[src/rtl/sc_pass_sequencer_pkg.sv]
// Shared definitions for the stochastic-computing pass sequencer:
// default bitstream length and the sequencer state encoding.
package sc_pass_sequencer_pkg;

    localparam int unsigned SC_LEN     = 256;
    localparam int unsigned SC_LEN_LOG = 8;

    typedef enum logic [2:0] {
        ST_IDLE    = 3'd0,
        ST_LOAD    = 3'd1,
        ST_RUN     = 3'd2,
        ST_DRAIN   = 3'd3,
        ST_CAPTURE = 3'd4,
        ST_DONE    = 3'd5
    } sc_seq_state_t;

endpackage

[src/rtl/sc_pass_sequencer_len_timer.sv]
// Bitstream-length timer: counts streaming cycles and flags the last one.
// terminal is registered and equals (count == SC_LEN-1).
module sc_len_timer #(
    parameter int unsigned SC_LEN     = sc_pass_sequencer_pkg::SC_LEN,
    parameter int unsigned SC_LEN_LOG = sc_pass_sequencer_pkg::SC_LEN_LOG
) (
    input  logic clock,
    input  logic reset,
    input  logic clear,
    input  logic enable,
    output logic terminal
);

    localparam logic [SC_LEN_LOG-1:0] CNT_PRE = SC_LEN_LOG'(SC_LEN - 2);

    logic [SC_LEN_LOG-1:0] cnt_q;

    // Count wraps naturally at SC_LEN; terminal is precomputed one step ahead.
    always_ff @(posedge clock) begin
        if (reset || clear) begin
            cnt_q    <= '0;
            terminal <= 1'b0;
        end else if (enable) begin
            cnt_q    <= cnt_q + SC_LEN_LOG'(1);
            terminal <= (cnt_q == CNT_PRE);
        end
    end

endmodule

[src/rtl/sc_pass_sequencer.sv]
// Multi-pass SC job sequencer: load, stream SC_LEN cycles, drain, capture,
// repeated per pass; reports completion over a valid/ready handshake.
module sc_pass_sequencer #(
    parameter int unsigned SC_LEN     = sc_pass_sequencer_pkg::SC_LEN,
    parameter int unsigned SC_LEN_LOG = sc_pass_sequencer_pkg::SC_LEN_LOG,
    parameter int unsigned PASS_W     = 8,
    parameter int unsigned DRAIN_CYC  = 2
) (
    input  logic              clock,
    input  logic              reset,
    input  logic              start_valid,
    output logic              start_ready,
    input  logic [PASS_W-1:0] num_passes,
    input  logic              abort,
    output logic              sng_load,
    output logic              acc_clear,
    output logic              sc_enable,
    output logic              acc_capture,
    output logic [PASS_W-1:0] pass_idx,
    output logic              busy,
    output logic              done_valid,
    input  logic              done_ready
);

    import sc_pass_sequencer_pkg::*;

    localparam int unsigned          DRAIN_W    = 4;
    localparam logic [DRAIN_W-1:0]   DRAIN_LAST = (DRAIN_CYC == 0) ? '0 : DRAIN_W'(DRAIN_CYC - 1);

    sc_seq_state_t       state_q, state_d;
    logic [PASS_W-1:0]   passes_q, passes_d;
    logic [PASS_W-1:0]   pass_idx_q, pass_idx_d;
    logic [DRAIN_W-1:0]  drain_q, drain_d;
    logic                run_terminal;

    sc_len_timer #(
        .SC_LEN     (SC_LEN),
        .SC_LEN_LOG (SC_LEN_LOG)
    ) u_len_timer (
        .clock    (clock),
        .reset    (reset),
        .clear    (state_q == ST_LOAD),
        .enable   (state_q == ST_RUN),
        .terminal (run_terminal)
    );

    // Next-state logic; abort overrides every other transition while a pass is active.
    always_comb begin
        state_d    = state_q;
        passes_d   = passes_q;
        pass_idx_d = pass_idx_q;
        drain_d    = drain_q;
        unique case (state_q)
            ST_IDLE: begin
                if (start_valid) begin
                    passes_d   = num_passes;
                    pass_idx_d = '0;
                    state_d    = (num_passes == '0) ? ST_DONE : ST_LOAD;
                end
            end
            ST_LOAD: state_d = ST_RUN;
            ST_RUN: begin
                drain_d = '0;
                if (run_terminal) begin
                    state_d = (DRAIN_CYC == 0) ? ST_CAPTURE : ST_DRAIN;
                end
            end
            ST_DRAIN: begin
                if (drain_q == DRAIN_LAST) begin
                    state_d = ST_CAPTURE;
                end else begin
                    drain_d = drain_q + DRAIN_W'(1);
                end
            end
            ST_CAPTURE: begin
                if (pass_idx_q == passes_q - PASS_W'(1)) begin
                    state_d = ST_DONE;
                end else begin
                    pass_idx_d = pass_idx_q + PASS_W'(1);
                    state_d    = ST_LOAD;
                end
            end
            ST_DONE: begin
                if (done_ready) begin
                    state_d = ST_IDLE;
                end
            end
            default: state_d = ST_IDLE;
        endcase
        if (abort && (state_q inside {ST_LOAD, ST_RUN, ST_DRAIN, ST_CAPTURE})) begin
            state_d    = ST_IDLE;
            pass_idx_d = pass_idx_q;
        end
    end

    // State and Moore outputs registered together from the next state.
    always_ff @(posedge clock) begin
        if (reset) begin
            state_q     <= ST_IDLE;
            passes_q    <= '0;
            pass_idx_q  <= '0;
            drain_q     <= '0;
            start_ready <= 1'b1;
            busy        <= 1'b0;
            sng_load    <= 1'b0;
            acc_clear   <= 1'b0;
            sc_enable   <= 1'b0;
            acc_capture <= 1'b0;
            done_valid  <= 1'b0;
        end else begin
            state_q     <= state_d;
            passes_q    <= passes_d;
            pass_idx_q  <= pass_idx_d;
            drain_q     <= drain_d;
            start_ready <= (state_d == ST_IDLE);
            busy        <= (state_d != ST_IDLE);
            sng_load    <= (state_d == ST_LOAD);
            acc_clear   <= (state_d == ST_LOAD) && (pass_idx_d == '0);
            sc_enable   <= (state_d == ST_RUN);
            acc_capture <= (state_d == ST_CAPTURE);
            done_valid  <= (state_d == ST_DONE);
        end
    end

    assign pass_idx = pass_idx_q;

endmodule

[config.mk]
export PLATFORM = asap7
export DESIGN_NAME = sc_pass_sequencer
export DESIGN_NICKNAME = d
export VERILOG_FILES = /design/src/rtl/sc_pass_sequencer_pkg.sv /design/src/rtl/sc_pass_sequencer_len_timer.sv /design/src/rtl/sc_pass_sequencer.sv
export SDC_FILE = /design/constraint.sdc
export NUM_CORES = 1
export LEC_CHECK = 0
export ABC_AREA = 1
export BUFFER_PORTS_ARGS = -buffer_cell BUFx2_ASAP7_75t_R
export CORE_ASPECT_RATIO = 0.75
export CORE_MARGIN = 1
export CORE_UTILIZATION = 29
export CORNER = WC
export CTS_CLUSTER_DIAMETER = 20
export DETAILED_ROUTE_END_ITERATION = 12
export HOLD_SLACK_MARGIN = 2.0
export REMOVE_ABC_BUFFERS = 1
export SYNTH_ARGS = -nofsm -noshare
export SYNTH_HDL_FRONTEND = slang
export SYNTH_SLANG_ARGS = --single-unit
[constraint.sdc]
# times in ps, capacitances in fF
create_clock -name clock -period 1540 [get_ports clock]
set_input_delay 231 -clock clock [delete_from_list [all_inputs] [get_ports clock]]
set_output_delay 231 -clock clock [all_outputs]
set_load 3 [all_outputs]
[asap7_excerpts/config.mk]
# Some lines of asap7/config.mk
# The design's config.mk overrides what is set with ?=.
export DONT_USE_CELLS          = *x1p*_ASAP7* *xp*_ASAP7*
export DONT_USE_CELLS          += SDF* ICG*
export MIN_ROUTING_LAYER       ?= M2
export MIN_CLK_ROUTING_LAYER   ?= M4
export MAX_ROUTING_LAYER       ?= M7
[asap7_excerpts/tech.lef]
# Some lines of asap7/lef/asap7_tech_1x_201209.lef
LAYER M1
  TYPE ROUTING ;
  DIRECTION VERTICAL ;
  PITCH 0.036 ;
  WIDTH 0.018 ;
END M1
LAYER M2
  TYPE ROUTING ;
  DIRECTION HORIZONTAL ;
  WIDTH 0.018 ;
  PITCH 0.045 0.036 ;
END M2
LAYER M3
  TYPE ROUTING ;
  DIRECTION VERTICAL ;
  PITCH 0.036 ;
  WIDTH 0.018 ;
END M3
LAYER M4
  TYPE ROUTING ;
  DIRECTION HORIZONTAL ;
  PITCH 0.048 ;
  WIDTH 0.024 ;
END M4
LAYER M5
  TYPE ROUTING ;
  DIRECTION VERTICAL ;
  PITCH 0.048 ;
  WIDTH 0.024 ;
END M5
LAYER M6
  TYPE ROUTING ;
  DIRECTION HORIZONTAL ;
  PITCH 0.064 ;
  WIDTH 0.032 ;
END M6
LAYER M7
  TYPE ROUTING ;
  DIRECTION VERTICAL ;
  PITCH 0.064 ;
  WIDTH 0.032 ;
  TYPE ROUTING ;
  DIRECTION VERTICAL ;
END M7
# Some lines of asap7/lef/asap7sc7p5t_28_R_1x_220121a.lef
SITE asap7sc7p5t
  CLASS CORE ;
  SIZE 0.054 BY 0.270 ;
END asap7sc7p5t
[asap7_excerpts/setRC.tcl]
# Some lines of asap7/setRC.tcl
# Resistance in kohm and capacitance in fF, per um of wire. Final timing uses extracted values instead.
set_layer_rc -layer M2 -resistance 4.62311E-02 -capacitance 1.84542E-01
set_layer_rc -layer M3 -resistance 3.63251E-02 -capacitance 1.53955E-01
set_layer_rc -layer M4 -resistance 2.03083E-02 -capacitance 1.89434E-01
set_layer_rc -layer M5 -resistance 1.93005E-02 -capacitance 1.71593E-01
set_layer_rc -layer M6 -resistance 1.18619E-02 -capacitance 1.76146E-01
set_layer_rc -layer M7 -resistance 1.25311E-02 -capacitance 1.47030E-01
set_wire_rc -signal -resistance 3.23151E-02 -capacitance 1.73323E-01
set_wire_rc -clock -resistance 5.13971E-02 -capacitance 1.44549E-01
[asap7_excerpts/cells.lib]
/* Parts of the Liberty data used for synthesis and timing (excerpt, values as in the source).
   Cells: for some kinds of gate, the type with the most instances after synthesis (run 1). It also
   covers part of the worst setup path after synthesis (run 1). Some of that path's arcs have their
   delay table, with only the index points near the path's slews and loads. Where several tables fit
   an arc's edges, the slowest sets its delay; tables that set no delay on this path are left out.
   All files have the units and conditions of the first. Everything else is left out. */
/* asap7/lib/NLDM/asap7sc7p5t_AO_RVT_SS_nldm_211120.lib.gz */
library (asap7sc7p5t_AO_RVT_SS_nldm_211120) {
  delay_model : table_lookup;
  capacitive_load_unit (1,ff);
  leakage_power_unit : "1pW";
  time_unit : "1ps";
  voltage_unit : "1V";
  nom_temperature : 100;
  nom_voltage : 0.63;
  operating_conditions (PVT_0P63V_100C) {
    process : 1;
    temperature : 100;
    voltage : 0.63;
  }
  lu_table_template (delay_template_7x7_x1) {
    variable_1 : input_net_transition;
    variable_2 : total_output_net_capacitance;
  }
  cell (AOI21x1_ASAP7_75t_R) {
    area : 0.11664;
    pin (Y) {
      direction : output;
      function : "(!A1 * !B) + (!A2 * !B)";
      max_capacitance : 23.04;
      timing () {
        related_pin : "B";
        timing_sense : negative_unate;
        timing_type : combinational;
        when : "(A1 * !A2)";
        cell_rise (delay_template_7x7_x1) {
          index_1 ("10, 20, 40");
          index_2 ("1.44, 2.88");
          values ( \
            "21.2389, 30.6509", \
            "24.1901, 33.5064", \
            "30.3571, 39.7861" \
          );
        }
      }
    }
    pin (A1) {
      direction : input;
      capacitance : 1.02945;
    }
    pin (A2) {
      direction : input;
      capacitance : 0.885352;
    }
    pin (B) {
      direction : input;
      capacitance : 1.06635;
    }
  }
}
/* asap7/lib/NLDM/asap7sc7p5t_INVBUF_RVT_SS_nldm_220122.lib.gz */
library (asap7sc7p5t_INVBUF_RVT_SS_nldm_211120) {
  lu_table_template (delay_template_7x7_x1) {
    variable_1 : input_net_transition;
    variable_2 : total_output_net_capacitance;
  }
  cell (INVx1_ASAP7_75t_R) {
    area : 0.04374;
    leakage_power () {
      value : 707.158;
    }
    pin (Y) {
      direction : output;
      function : "!A";
      max_capacitance : 46.08;
      timing () {
        related_pin : "A";
        timing_sense : negative_unate;
        timing_type : combinational;
        cell_rise (delay_template_7x7_x1) {
          index_1 ("5, 10, 20, 40, 80");
          index_2 ("0.72, 1.44, 2.88, 5.76");
          values ( \
            "9.93603, 14.6233, 23.8787, 42.3144", \
            "11.7055, 16.4251, 25.6911, 44.1006", \
            "15.21, 20.0288, 29.3156, 47.7034", \
            "20.1677, 26.8262, 36.9058, 55.3468", \
            "26.7299, 36.0015, 49.924, 70.5385" \
          );
        }
      }
    }
    pin (A) {
      direction : input;
      capacitance : 0.578766;
    }
  }
}
/* asap7/lib/NLDM/asap7sc7p5t_SEQ_RVT_SS_nldm_220123.lib */
library (asap7sc7p5t_SEQ_RVT_SS_nldm_220123) {
  cell (DFFHQNx1_ASAP7_75t_R) {
    area : 0.2916;
    leakage_power () {
      value : 3148.24;
    }
    pin (QN) {
      direction : output;
      function : "IQN";
      max_capacitance : 46.08;
    }
    pin (CLK) {
      direction : input;
      capacitance : 0.446638;
    }
    pin (D) {
      direction : input;
      capacitance : 0.524726;
    }
    ff (IQN,IQNN) {
      clocked_on : "CLK";
      next_state : "!D";
    }
  }
}
/* asap7/lib/NLDM/asap7sc7p5t_SIMPLE_RVT_SS_nldm_211120.lib.gz */
library (asap7sc7p5t_SIMPLE_RVT_SS_nldm_211120) {
  lu_table_template (delay_template_7x7_x1) {
    variable_1 : input_net_transition;
    variable_2 : total_output_net_capacitance;
  }
  cell (AND3x1_ASAP7_75t_R) {
    area : 0.08748;
    pin (Y) {
      direction : output;
      function : "(A * B * C)";
      max_capacitance : 46.08;
      timing () {
        related_pin : "A";
        timing_sense : positive_unate;
        timing_type : combinational;
        cell_rise (delay_template_7x7_x1) {
          index_1 ("20, 40, 80");
          index_2 ("1.44, 2.88, 5.76");
          values ( \
            "42.2546, 52.4902, 71.4648", \
            "48.0964, 58.3239, 77.2968", \
            "57.2655, 67.7861, 86.8712" \
          );
        }
      }
    }
    pin (A) {
      direction : input;
      capacitance : 0.548668;
    }
    pin (B) {
      direction : input;
      capacitance : 0.511133;
    }
    pin (C) {
      direction : input;
      capacitance : 0.510343;
    }
  }
  cell (NAND2x1_ASAP7_75t_R) {
    area : 0.08748;
    leakage_power () {
      value : 1019.9;
    }
    pin (Y) {
      direction : output;
      function : "(!A) + (!B)";
      max_capacitance : 46.08;
      timing () {
        related_pin : "B";
        timing_sense : negative_unate;
        timing_type : combinational;
        cell_fall (delay_template_7x7_x1) {
          index_1 ("10, 20, 40, 80");
          index_2 ("0.72, 1.44");
          values ( \
            "10.6959, 13.9157", \
            "13.6523, 17.3212", \
            "17.6222, 22.6604", \
            "22.5577, 29.4689" \
          );
        }
      }
    }
    pin (A) {
      direction : input;
      capacitance : 0.924899;
    }
    pin (B) {
      direction : input;
      capacitance : 0.924444;
    }
  }
  cell (NOR2x1_ASAP7_75t_R) {
    area : 0.08748;
    leakage_power () {
      value : 1352.53;
    }
    pin (Y) {
      direction : output;
      function : "(!A * !B)";
      max_capacitance : 46.08;
    }
    pin (A) {
      direction : input;
      capacitance : 0.940205;
    }
    pin (B) {
      direction : input;
      capacitance : 0.955654;
    }
  }
}
# --- The excerpt's cells in the synthesized netlist (run 1) ---
synth_cell_usage:
  columns: ["cell", "count", "total_area_um2"]
  rows:
  - ["INVx1", 59, 2.581]
  - ["DFFHQNx1", 39, 11.372]
  - ["NAND2x1", 36, 3.149]
  - ["NOR2x1", 34, 2.974]
  - ["AND3x1", 22, 1.925]
  - ["AOI21x1", 15, 1.750]
  - ["types not in the excerpt (23)", 135, 15.542]
  - ["all cells", 340, 39.293]

# --- Worst setup path after synthesis (run 1), arc by arc ---
# Ideal clock, no wire load.
synth_launch:
  path_type: "input port to flip-flop"
  input_arrival_ps: 231.0
synth_arcs:
  columns: ["cell", "pins", "edges", "in_slew_ps", "load_fF", "cell_delay_ps", "t_out_ps"]
  rows:
  - ["INVx1", "A to Y", "fall to rise", 0.0, 2.82, 21.7, 252.7]
  - ["NOR3x2", "B to Y", "rise to fall", 43.5, 8.65, 46.9, 299.6]
  - ["INVx1", "A to Y", "fall to rise", 63.7, 3.24, 47.1, 346.7]
  - ["AND3x1", "A to Y", "rise to rise", 60.2, 2.03, 57.0, 403.7]
  - ["INVx2", "A to Y", "rise to fall", 38.9, 6.06, 31.8, 435.6]
  - ["OA21x2", "A1 to Y", "fall to fall", 36.6, 1.06, 42.5, 478.0]
  - ["AOI21x1", "B to Y", "fall to rise", 16.2, 1.88, 25.9, 504.0]
  - ["NAND2x1", "B to Y", "rise to fall", 38.2, 0.94, 18.8, 522.7]
  - ["NOR2x1", "A to Y", "fall to rise", 20.5, 0.92, 19.9, 542.6]
  - ["NAND2x1", "A to Y", "rise to fall", 25.3, 1.92, 21.5, 564.1]
  - ["NOR2x2", "B to Y", "fall to rise", 25.3, 0.52, 14.4, 578.5]
synth_path_end:
  t_arrival_ps: 578.5
  required_ps: 1511.0
  setup_slack_ps: 932.5

==> results of run 1 <==
-- Yosys cell counts (all sizes together) --
master / instances
AO21: 9
NOR3: 3
NAND3: 11
NAND2: 41
INV: 63
AOI211: 2
OAI21: 23
OR3: 2
DFFHQN: 39
AND3: 22
AND2: 18
XNOR2: 3
BUF: 13
AND4: 4
XOR2: 10
AND5: 1
OR2: 1
OA211: 4
OA21: 17
AOI21: 15
NOR2: 36
OR4: 3
-- power groups by stage --
stage	combinational, W	sequential (W)	clock, W
global placement	0.0000188	0.0000279	0
floorplan	0.0000166	0.0000277	0
detailed placement	0.0000189	0.0000279	0
finish	0.0000188	0.0000270	0.0000152
CTS	0.0000190	0.0000270	0.0000155
global route	0.0000200	0.0000271	0.0000163
-- final cells by class --
type / instances / share of cell area
repair buffers: 27 / 0.0456
multi-input cells: 225 / 0.556
inverters: 63 / 0.0652
clock buffers: 8 / 0.0199
well taps: 74 / 0.0500
flip-flops and latches: 39 / 0.264
-- registers in the layout (all words and copies together), names as in the netlist --
name,cells
u_len_timer.terminal,1
u_len_timer.cnt_q,8
acc_capture,1
busy,1
state_q,3
sng_load,1
done_valid,1
drain_q,4
acc_clear,1
sc_enable,1
start_ready,1
pass_idx,8
passes_q,8
-- logic make-up after synthesis --
kind of cell / after synthesis
AOI/OAI and AO/OA: 70
xor gates and xnor gates: 13
buffers and inverters: 76
DFF: 39
and+or+nand+nor: 142
-- worst paths after layout --
path / from / endpoint / slack [ps] / cells after the start
hold / removal: u_len_timer.cnt_q[6]$_SDFFE_PP0P_ / u_len_timer.cnt_q[6]$_SDFFE_PP0P_ / 99 / 2
hold reg to reg: u_len_timer.cnt_q[6]$_SDFFE_PP0P_ / u_len_timer.cnt_q[6]$_SDFFE_PP0P_ / 99 / 2
setup reg to reg: passes_q[1]$_SDFFE_PP0P_ / acc_clear$_SDFF_PP0_ / 910 / 15
setup / recovery: passes_q[1]$_SDFFE_PP0P_ / acc_clear$_SDFF_PP0_ / 910 / 15
-- placed cells by master (no fill, tap or decap), types with 15 or more instances in the layout --
cell type / instances
AND3x1: 22
NAND2x1: 36
OA21x2: 17
INVx1: 59
AOI21x1: 15
BUFx2: 29
DFFHQNx1: 39
AND2x2: 18
OAI21x1: 23
NOR2x1: 34
-- worst min-delay path: stages (launching register included) --
cell	delay, ps
DFFHQNx1	83
NAND2x1	16
AND3x1	24
-- routing by layer --
layer,share of wire,track usage
M7,0,0
M4,0.059,0.0146
M6,0,0
M5,0.024,0.0125
M2,0.49,0.123
M3,0.43,0.0809
-- through the flow --
step	hold slack, ps	setup WS [ps]
2_1_floorplan	94.4	932
3_3_place_gp	97.4	889
3_5_place_dp	98.4	880
4_1_cts	99.2	905
5_1_grt	104	877
6_report	99.3	910
==> results_dict.tcl, run 1 <==
set metrics [dict create \
    synth_comb_area_leader "simple AND/OR/NAND/NOR gates" \
    switching_power_w 0.0000200 \
    hold_path_class "flop to flop" \
    slowest_delay_ps 130 \
    synth-simple-area-share 0.359 \
    cap_violations 0 \
    firstDrtPassIters 2 \
    finalSetupTns_ps 0 \
    end_kind "flop" \
    ff_latch_area_um2 11.4 \
    grt_use_total 0.0471 \
    synth-compound-area-share 0.198 \
    critical_path.top_delay_family "simple AND/OR/NAND/NOR gates" \
    synth-seq-cells 39 \
    cts_resized 0 \
    ant_nets 0 \
    wl_m2_um 332 \
    finalPower_w 0.0000610 \
    critPathRequiredTime_ps 1602 \
    synthCells 340 \
    cts_tree "built" \
    synth_top_area_frac 0.289 \
    syn_area_um2 39.3 \
    holdBufCountCts 0 \
    synth_xor_area_frac 0.0531 \
    status "complete, no violations" \
    p_comb_frac 0.309 \
    clockBufferDepth 2 \
    vias 2642 \
    rsz0062_at_grt "false" \
    die_w_um 15.4 \
    die_area_um2 187 \
    crit_arrival_ps 691 \
    fin_crit_sh 0.409 \
    grt_overflow 0 \
    synthAdderAreaFrac 0 \
    slew-limit-headroom 0.317 \
    slowest_stage "DFFHQNx1" \
    cts.clk_slew.worst_paths_ps 35 \
    cts_root_buf "BUFx4" \
    area_growth_pct 9.83 \
    synth_area_leaders "DFFHQNx1 (29%), NAND2x1 (8.0%), NOR2x1 (7.6%)" \
    grt_pass1_vias 2501 \
    instances_no_fill 436 \
    synth_warnings 1 \
    wl_m3_um 289 \
    cts.htree.levels 2 \
    synth_area_leader_cell "DFFHQNx1" \
    grt_max_degree 23 \
    rows 37 \
    power.internal_w 0.0000405 \
    clock_power_share 0.249 \
    cts_buffers 5 \
    synth_area_per_cell_um2 0.116 \
    clock_skew_ps 4.99 \
    crit_type "flop to flop" \
    core_area_um2 134 \
    synth.distinct_cells 29 \
    startpoint_type "flop" \
    n_antenna_cell 0 \
    fin_nets 374 \
    yosysSeqAreaShare 0.289 \
    p_seq_frac 0.442 \
    drive_above_1_share 0.279 \
    placed_cells 428 \
    cp_cell_sequence "NAND2x2 > NOR2x2 > NAND2x2 > NAND2x2 > AOI21x1 > INVx2 > NAND2x2 > NAND2x1 > OAI21x1 > NOR2x1 > AOI21x1 > OAI21x1 > NOR2x1 > NAND2x1 > NOR2x2" \
    timing.fmax_ghz 1.59 \
    multiInputGateArea_um2 24.0 \
    postCtsSetupBuffers 0 \
    pin_count 28 \
    path_common_cell "NAND2x2" \
    insertion_delay_ps 81 \
    routed_wl_um 679 \
    drt_iter0_drc 20 \
    fin_util 0.323 \
    m4_length_um 40 \
    via_per_inst 6.06 \
    p_sw_frac 0.328 \
    final_max_slew_viol_count 0 \
    setup_viol 0 \
    grt_pass1_wl_um 1160 \
    post-route-min-period_ps 630 \
    p_leak_nw 515 \
    final_cell_area_um2 43.2 \
    critPathBufInv 1 \
    place_area_um2 42.3 \
    place.gp.congestion 0.511 \
    drc 0 \
    initial_core_util 0.294 \
    die_y_um 12.1 \
    fillers 650 \
    tightest_slew_ps 219 \
    wl_per_cell_um 1.56 \
    cts_sinks 39 \
    cp_max_fo 7 \
    final_hold_viol_count 0 \
    port_buffers 27 \
    place_hpwl_um 561 \
    powerDensity_nw_per_um2 1410 \
    ir_drop_uv 325 \
]
(Power assumes the default switching activity.)
==> run 2: changes to the inputs <==
Clock period 1540 ps to 620 ps, I/O delays scaled along.
==> run 2 against run 1 <==
Against the previous run: setup slack lost 860 ps; count of clock-buffer cells in the layout shrank 2; sequential share of layout area shrank 0.19 points; non-clock buffer count grew 8; critical endpoint unchanged; critical path type unchanged; largest power group unchanged.
==> results_dict.tcl, run 2 (same netlist as run 1, synthesis figures left out) <==
set metrics [dict create \
    final_max_slew_viol_count 0 \
    cts.htree.levels 2 \
    p_leak_nw 519 \
    whs_ps 43.4 \
    place_hpwl_um 557 \
    firstDrtPassIters 2 \
    drive_above_1_share 0.291 \
    ir_drop_uv 779 \
    vias 2570 \
    hold_path_class "input port to flop" \
    final_common_cell "INVx1" \
    fin_nets 382 \
    grt_use_total 0.0472 \
    m4_length_um 39 \
    fin_util 0.325 \
    cap_violations 0 \
    wl_m2_um 340 \
    tightest_slew_ps 221 \
    crit_arrival_ps 636 \
    cts_buffers 5 \
    placed_cells 436 \
    ant_nets 0 \
    cts_resized 0 \
    postCtsSetupBuffers 0 \
    area_growth_pct 10.6 \
    powerDensity_nw_per_um2 3340 \
    clockBufferDepth 2 \
    startpoint_type "flop" \
    grt_overflow 0 \
    crit_type "flop to flop" \
    setup_viol 0 \
    insertion_delay_ps 81 \
    post-route-min-period_ps 573 \
    port_buffers 27 \
    via_per_inst 5.81 \
    drt_iter0_drc 24 \
    end_kind "flop" \
    fin_crit_sh 0.924 \
    timing.fmax_ghz 1.75 \
    finalPower_w 0.000145 \
    slew-limit-headroom 0.310 \
    critPathRequiredTime_ps 683 \
    rsz0062_at_grt "false" \
    place.gp.congestion 0.500 \
    cts_sinks 39 \
    instances_no_fill 442 \
    wl_m3_um 290 \
    status "complete, no violations" \
    grt_pass1_vias 2479 \
    fillers 638 \
    die_area_um2 187 \
    drc 0 \
    die_w_um 15.4 \
    cts_tree "built" \
    clock_skew_ps 4.82 \
    cts.clk_slew.worst_paths_ps 33 \
    pin_count 28 \
    cts_root_buf "BUFx4" \
    routed_wl_um 684 \
    holdBufCountCts 0 \
    grt_max_degree 23 \
    wl_per_cell_um 1.55 \
    cp_max_fo 7 \
    layout_common_cells "INVx1 (59), DFFHQNx1 (39), NAND2x1 (36), BUFx2 (36), NOR2x1 (34)" \
    die_y_um 12.1 \
    final_hold_viol_count 0 \
    n_antenna_cell 0 \
    core_area_um2 134 \
    initial_core_util 0.294 \
    finalSetupTns_ps 0 \
    grt_pass1_wl_um 1150 \
    rows 37 \
]
[run 2: worst max-delay path: stages, from the launching register on]
cell and delay (ps):
DFFHQNx1 108, BUFx2 57, XOR2x2 54, NAND2x1 15, NAND2x1 23, OAI21x1 25
NOR2x1 35, NAND3x1 22, OAI21x1 64, NOR2x1 38, AOI21x1 27, OAI21x1 23
NOR2x1 24, NAND2x1 23, NOR2x2 15
[run 2: cell type report]
type	count	area (um2)	share of cell area
clock buffer	6	0.583	0.0134
inverter	63	2.81	0.0647
multi-input combinational	225	24.0	0.552
sequential	39	11.4	0.262
tap	74	2.16	0.0496
timing repair buffer	35	2.55	0.0587
[run 2: per-layer routing]
layer	vias to the layer above	GRT usage	share of wire
M6	0	0	0
M1	1129	-	-
M5	0	0.0117	0.019
M4	24	0.0152	0.057
M2	1334	0.123	0.50
M7	-	0	0
M3	83	0.0820	0.42
[run 2: where the power goes]
part / leakage [nW] / switching (W) / internal (W)
combinational: 408 / 0.0000286 / 0.0000196
clock: 9.19 / 0.0000178 / 0.0000127
sequential: 102 / 0.00000302 / 0.0000628
total: 519 / 0.0000494 / 0.0000951
[run 2: per-stage QoR]
step                      cell area (um2)  worst slack (ps)
after global placement               42.9              49.3
after global routing                 43.5              16.6
after detailed placement             42.9              43.6
final                                43.5              47.1
after floorplan                      38.2              33.5
after CTS                            43.5              44.5
[run 2: path summary, 6_finish.rpt]
| check | start | to | slack [ps] | cells past startpoint |
|---|---|---|---|---|
| max | passes_q[1]$_SDFFE_PP0P_ | acc_clear$_SDFF_PP0_ | 47 | 14 |
| min | reset | pass_idx[0]$_SDFF_PP0_ | 43 | 2 |
| max reg2reg | passes_q[1]$_SDFFE_PP0P_ | acc_clear$_SDFF_PP0_ | 47 | 14 |
| min reg2reg | u_len_timer.cnt_q[3]$_SDFFE_PP0P_ | u_len_timer.cnt_q[3]$_SDFFE_PP0P_ | 98 | 2 |
==> run 3: changes to the inputs <==
Clock period 620 ps to 515 ps, I/O delays scaled along.
==> run 3 against run 2 <==
Against the previous run: the run now ends with setup timing unresolved; critical path depth is 1 lower; cell count is 7.5% higher; design area grew 6.6%; setup slack worse by 47 ps; first-iteration DRC count increased by 13%; sequential cell count unchanged; sequential power increased by 19%; wire length increased by 3.8%; fmax is 11% higher; non-clock buffer count is 33 higher; critical path type unchanged; critical endpoint unchanged; largest power group unchanged; highest routed layer unchanged.
==> results_dict.tcl, run 3 (same netlist as run 1, synthesis figures left out) <==
set metrics [dict create \
    status "complete, but fails checks" \
    violations "setup timing" \
    placed_cells 464 \
    cp_max_fo 7 \
    instances_no_fill 475 \
    wl_m2_um 339 \
    power.internal_w 0.000121 \
    p_seq_frac 0.432 \
    fin_nets 415 \
    p_leak_nw 582 \
    die_area_um2 187 \
    via_per_inst 5.73 \
    timing.fmax_ghz 1.94 \
    end_kind "flop" \
    grt_pass1_vias 2522 \
    p_comb_frac 0.369 \
    die_y_um 12.1 \
    rows 37 \
    crit_arrival_ps 593 \
    grt_use_total 0.0480 \
    cts_root_buf "BUFx4" \
    place.gp.congestion 0.511 \
    wl_per_cell_um 1.49 \
    die_w_um 15.4 \
    fin_util 0.346 \
    n_antenna_cell 0 \
    whs_path_depth 2 \
    area_growth_pct 17.9 \
    cts_buffers 5 \
    grt_pass1_wl_um 1170 \
    grt_max_degree 13 \
    port_buffers 27 \
    final_cell_area_um2 46.3 \
    startpoint_type "flop" \
    setup_slack_ps -0.370 \
    clockBufferDepth 2 \
    powerDensity_nw_per_um2 3930 \
    reg2reg_depth 13 \
    drc 0 \
    core_area_um2 134 \
    place_hpwl_um 590 \
    grt_overflow 0 \
    hold_path_class "input port to flop" \
    p_sw_frac 0.334 \
    layout_common_cells "INVx1 (59), BUFx2 (58), DFFHQNx1 (39)" \
    crit_type "flop to flop" \
    final_max_slew_viol_count 0 \
    m4_length_um 43 \
    routed_wl_um 710 \
    slew-limit-headroom 0.606 \
    wl_m3_um 312 \
    setup_viol 1 \
    ir_drop_uv 1010 \
    drt_iter0_drc 27 \
    rsz0062_at_grt "true" \
    fin_crit_sh 1.00 \
    cts_sinks 39 \
    tightest_slew_ps 126 \
    place_area_um2 45.1 \
    holdBufCountCts 0 \
    vias 2720 \
    cts.clk_slew.worst_paths_ps 33 \
    initial_core_util 0.294 \
    cap_violations 0 \
    critPathRequiredTime_ps 593 \
    insertion_delay_ps 80 \
    post-route-min-period_ps 515 \
    firstDrtPassIters 2 \
    cts_tree "built" \
    final_hold_viol_count 0 \
    drive_above_1_share 0.354 \
    finalSetupTns_ps -0.370 \
    pre_cts_ws_ps -11.0 \
    cts.htree.levels 2 \
    ant_nets 0 \
    clock_skew_ps 4.89 \
    final_common_cell "INVx1" \
    switching_power_w 0.0000608 \
    pin_count 28 \
    clock_power_share 0.198 \
]
## run 3: worst max-delay path, cell delays in order (launching register included)
cell      delay, ps
DFFHQNx1        105
BUFx3            48
XOR2x2           51
NAND2x1          14
NAND2x1          23
OAI21x1          25
AOI211x1         31
NAND3x1          24
OAI21x1          61
AOI21x1          29
OAI21x1          27
NOR2x1           26
NAND2x1          30
NOR2x2           18
## run 3: per-stage QoR
step                total power [W]  hold WS, ps
floorplan                  0.000132         72.2
global placement           0.000146         97.3
detailed placement         0.000146         98.2
CTS                        0.000183         26.0
global route               0.000189         25.2
finish                     0.000182         27.4
## run 3: area by class of cell
| type | instances | area (um2) |
|---|---|---|
| Timing Repair Buffer | 68 | 5.29 |
| Tap cell | 74 | 2.16 |
| Sequential cell | 39 | 11.4 |
| Inverter | 63 | 2.81 |
| Clock buffer | 6 | 0.583 |
| Fill cell | 638 | 87.5 |
| Multi-Input combinational cell | 225 | 24.1 |
## run 3: power by group through the flow
| stage | logic (W) | registers, W | clock network [W] |
|---|---|---|---|
| 6_report | 0.0000672 | 0.0000787 | 0.0000361 |
| 5_1_grt | 0.0000709 | 0.0000788 | 0.0000397 |
| 4_1_cts | 0.0000667 | 0.0000786 | 0.0000373 |
| 3_5_place_dp | 0.0000650 | 0.0000813 | 0 |
| 3_3_place_gp | 0.0000645 | 0.0000814 | 0 |
| 2_1_floorplan | 0.0000488 | 0.0000828 | 0 |
## run 3: worst paths after layout
check | start | to | slack [ps]
min | reset | pass_idx[0]$_SDFF_PP0_ | 27
min reg2reg | u_len_timer.cnt_q[6]$_SDFFE_PP0P_ | u_len_timer.cnt_q[6]$_SDFFE_PP0P_ | 99
max | passes_q[1]$_SDFFE_PP0P_ | acc_clear$_SDFF_PP0_ | -0.4
max reg2reg | passes_q[1]$_SDFFE_PP0P_ | acc_clear$_SDFF_PP0_ | -0.4
## run 3: what timing repair did
item                       4_1_cts  5_1_grt
setup endpoints to repair        1       11
setup buffers                    4        1
gates cloned                     0        0
resized for setup                2        6
pin swaps                        2        9
## run 3: per-layer routing
metal	vias to the layer above	global-route usage	share of wire
M7	-	0	0
M6	0	0	0
M4	21	0.0148	0.061
M3	103	0.0858	0.44
M5	0	0.0112	0.020
M1	1195	-	-
M2	1401	0.123	0.48
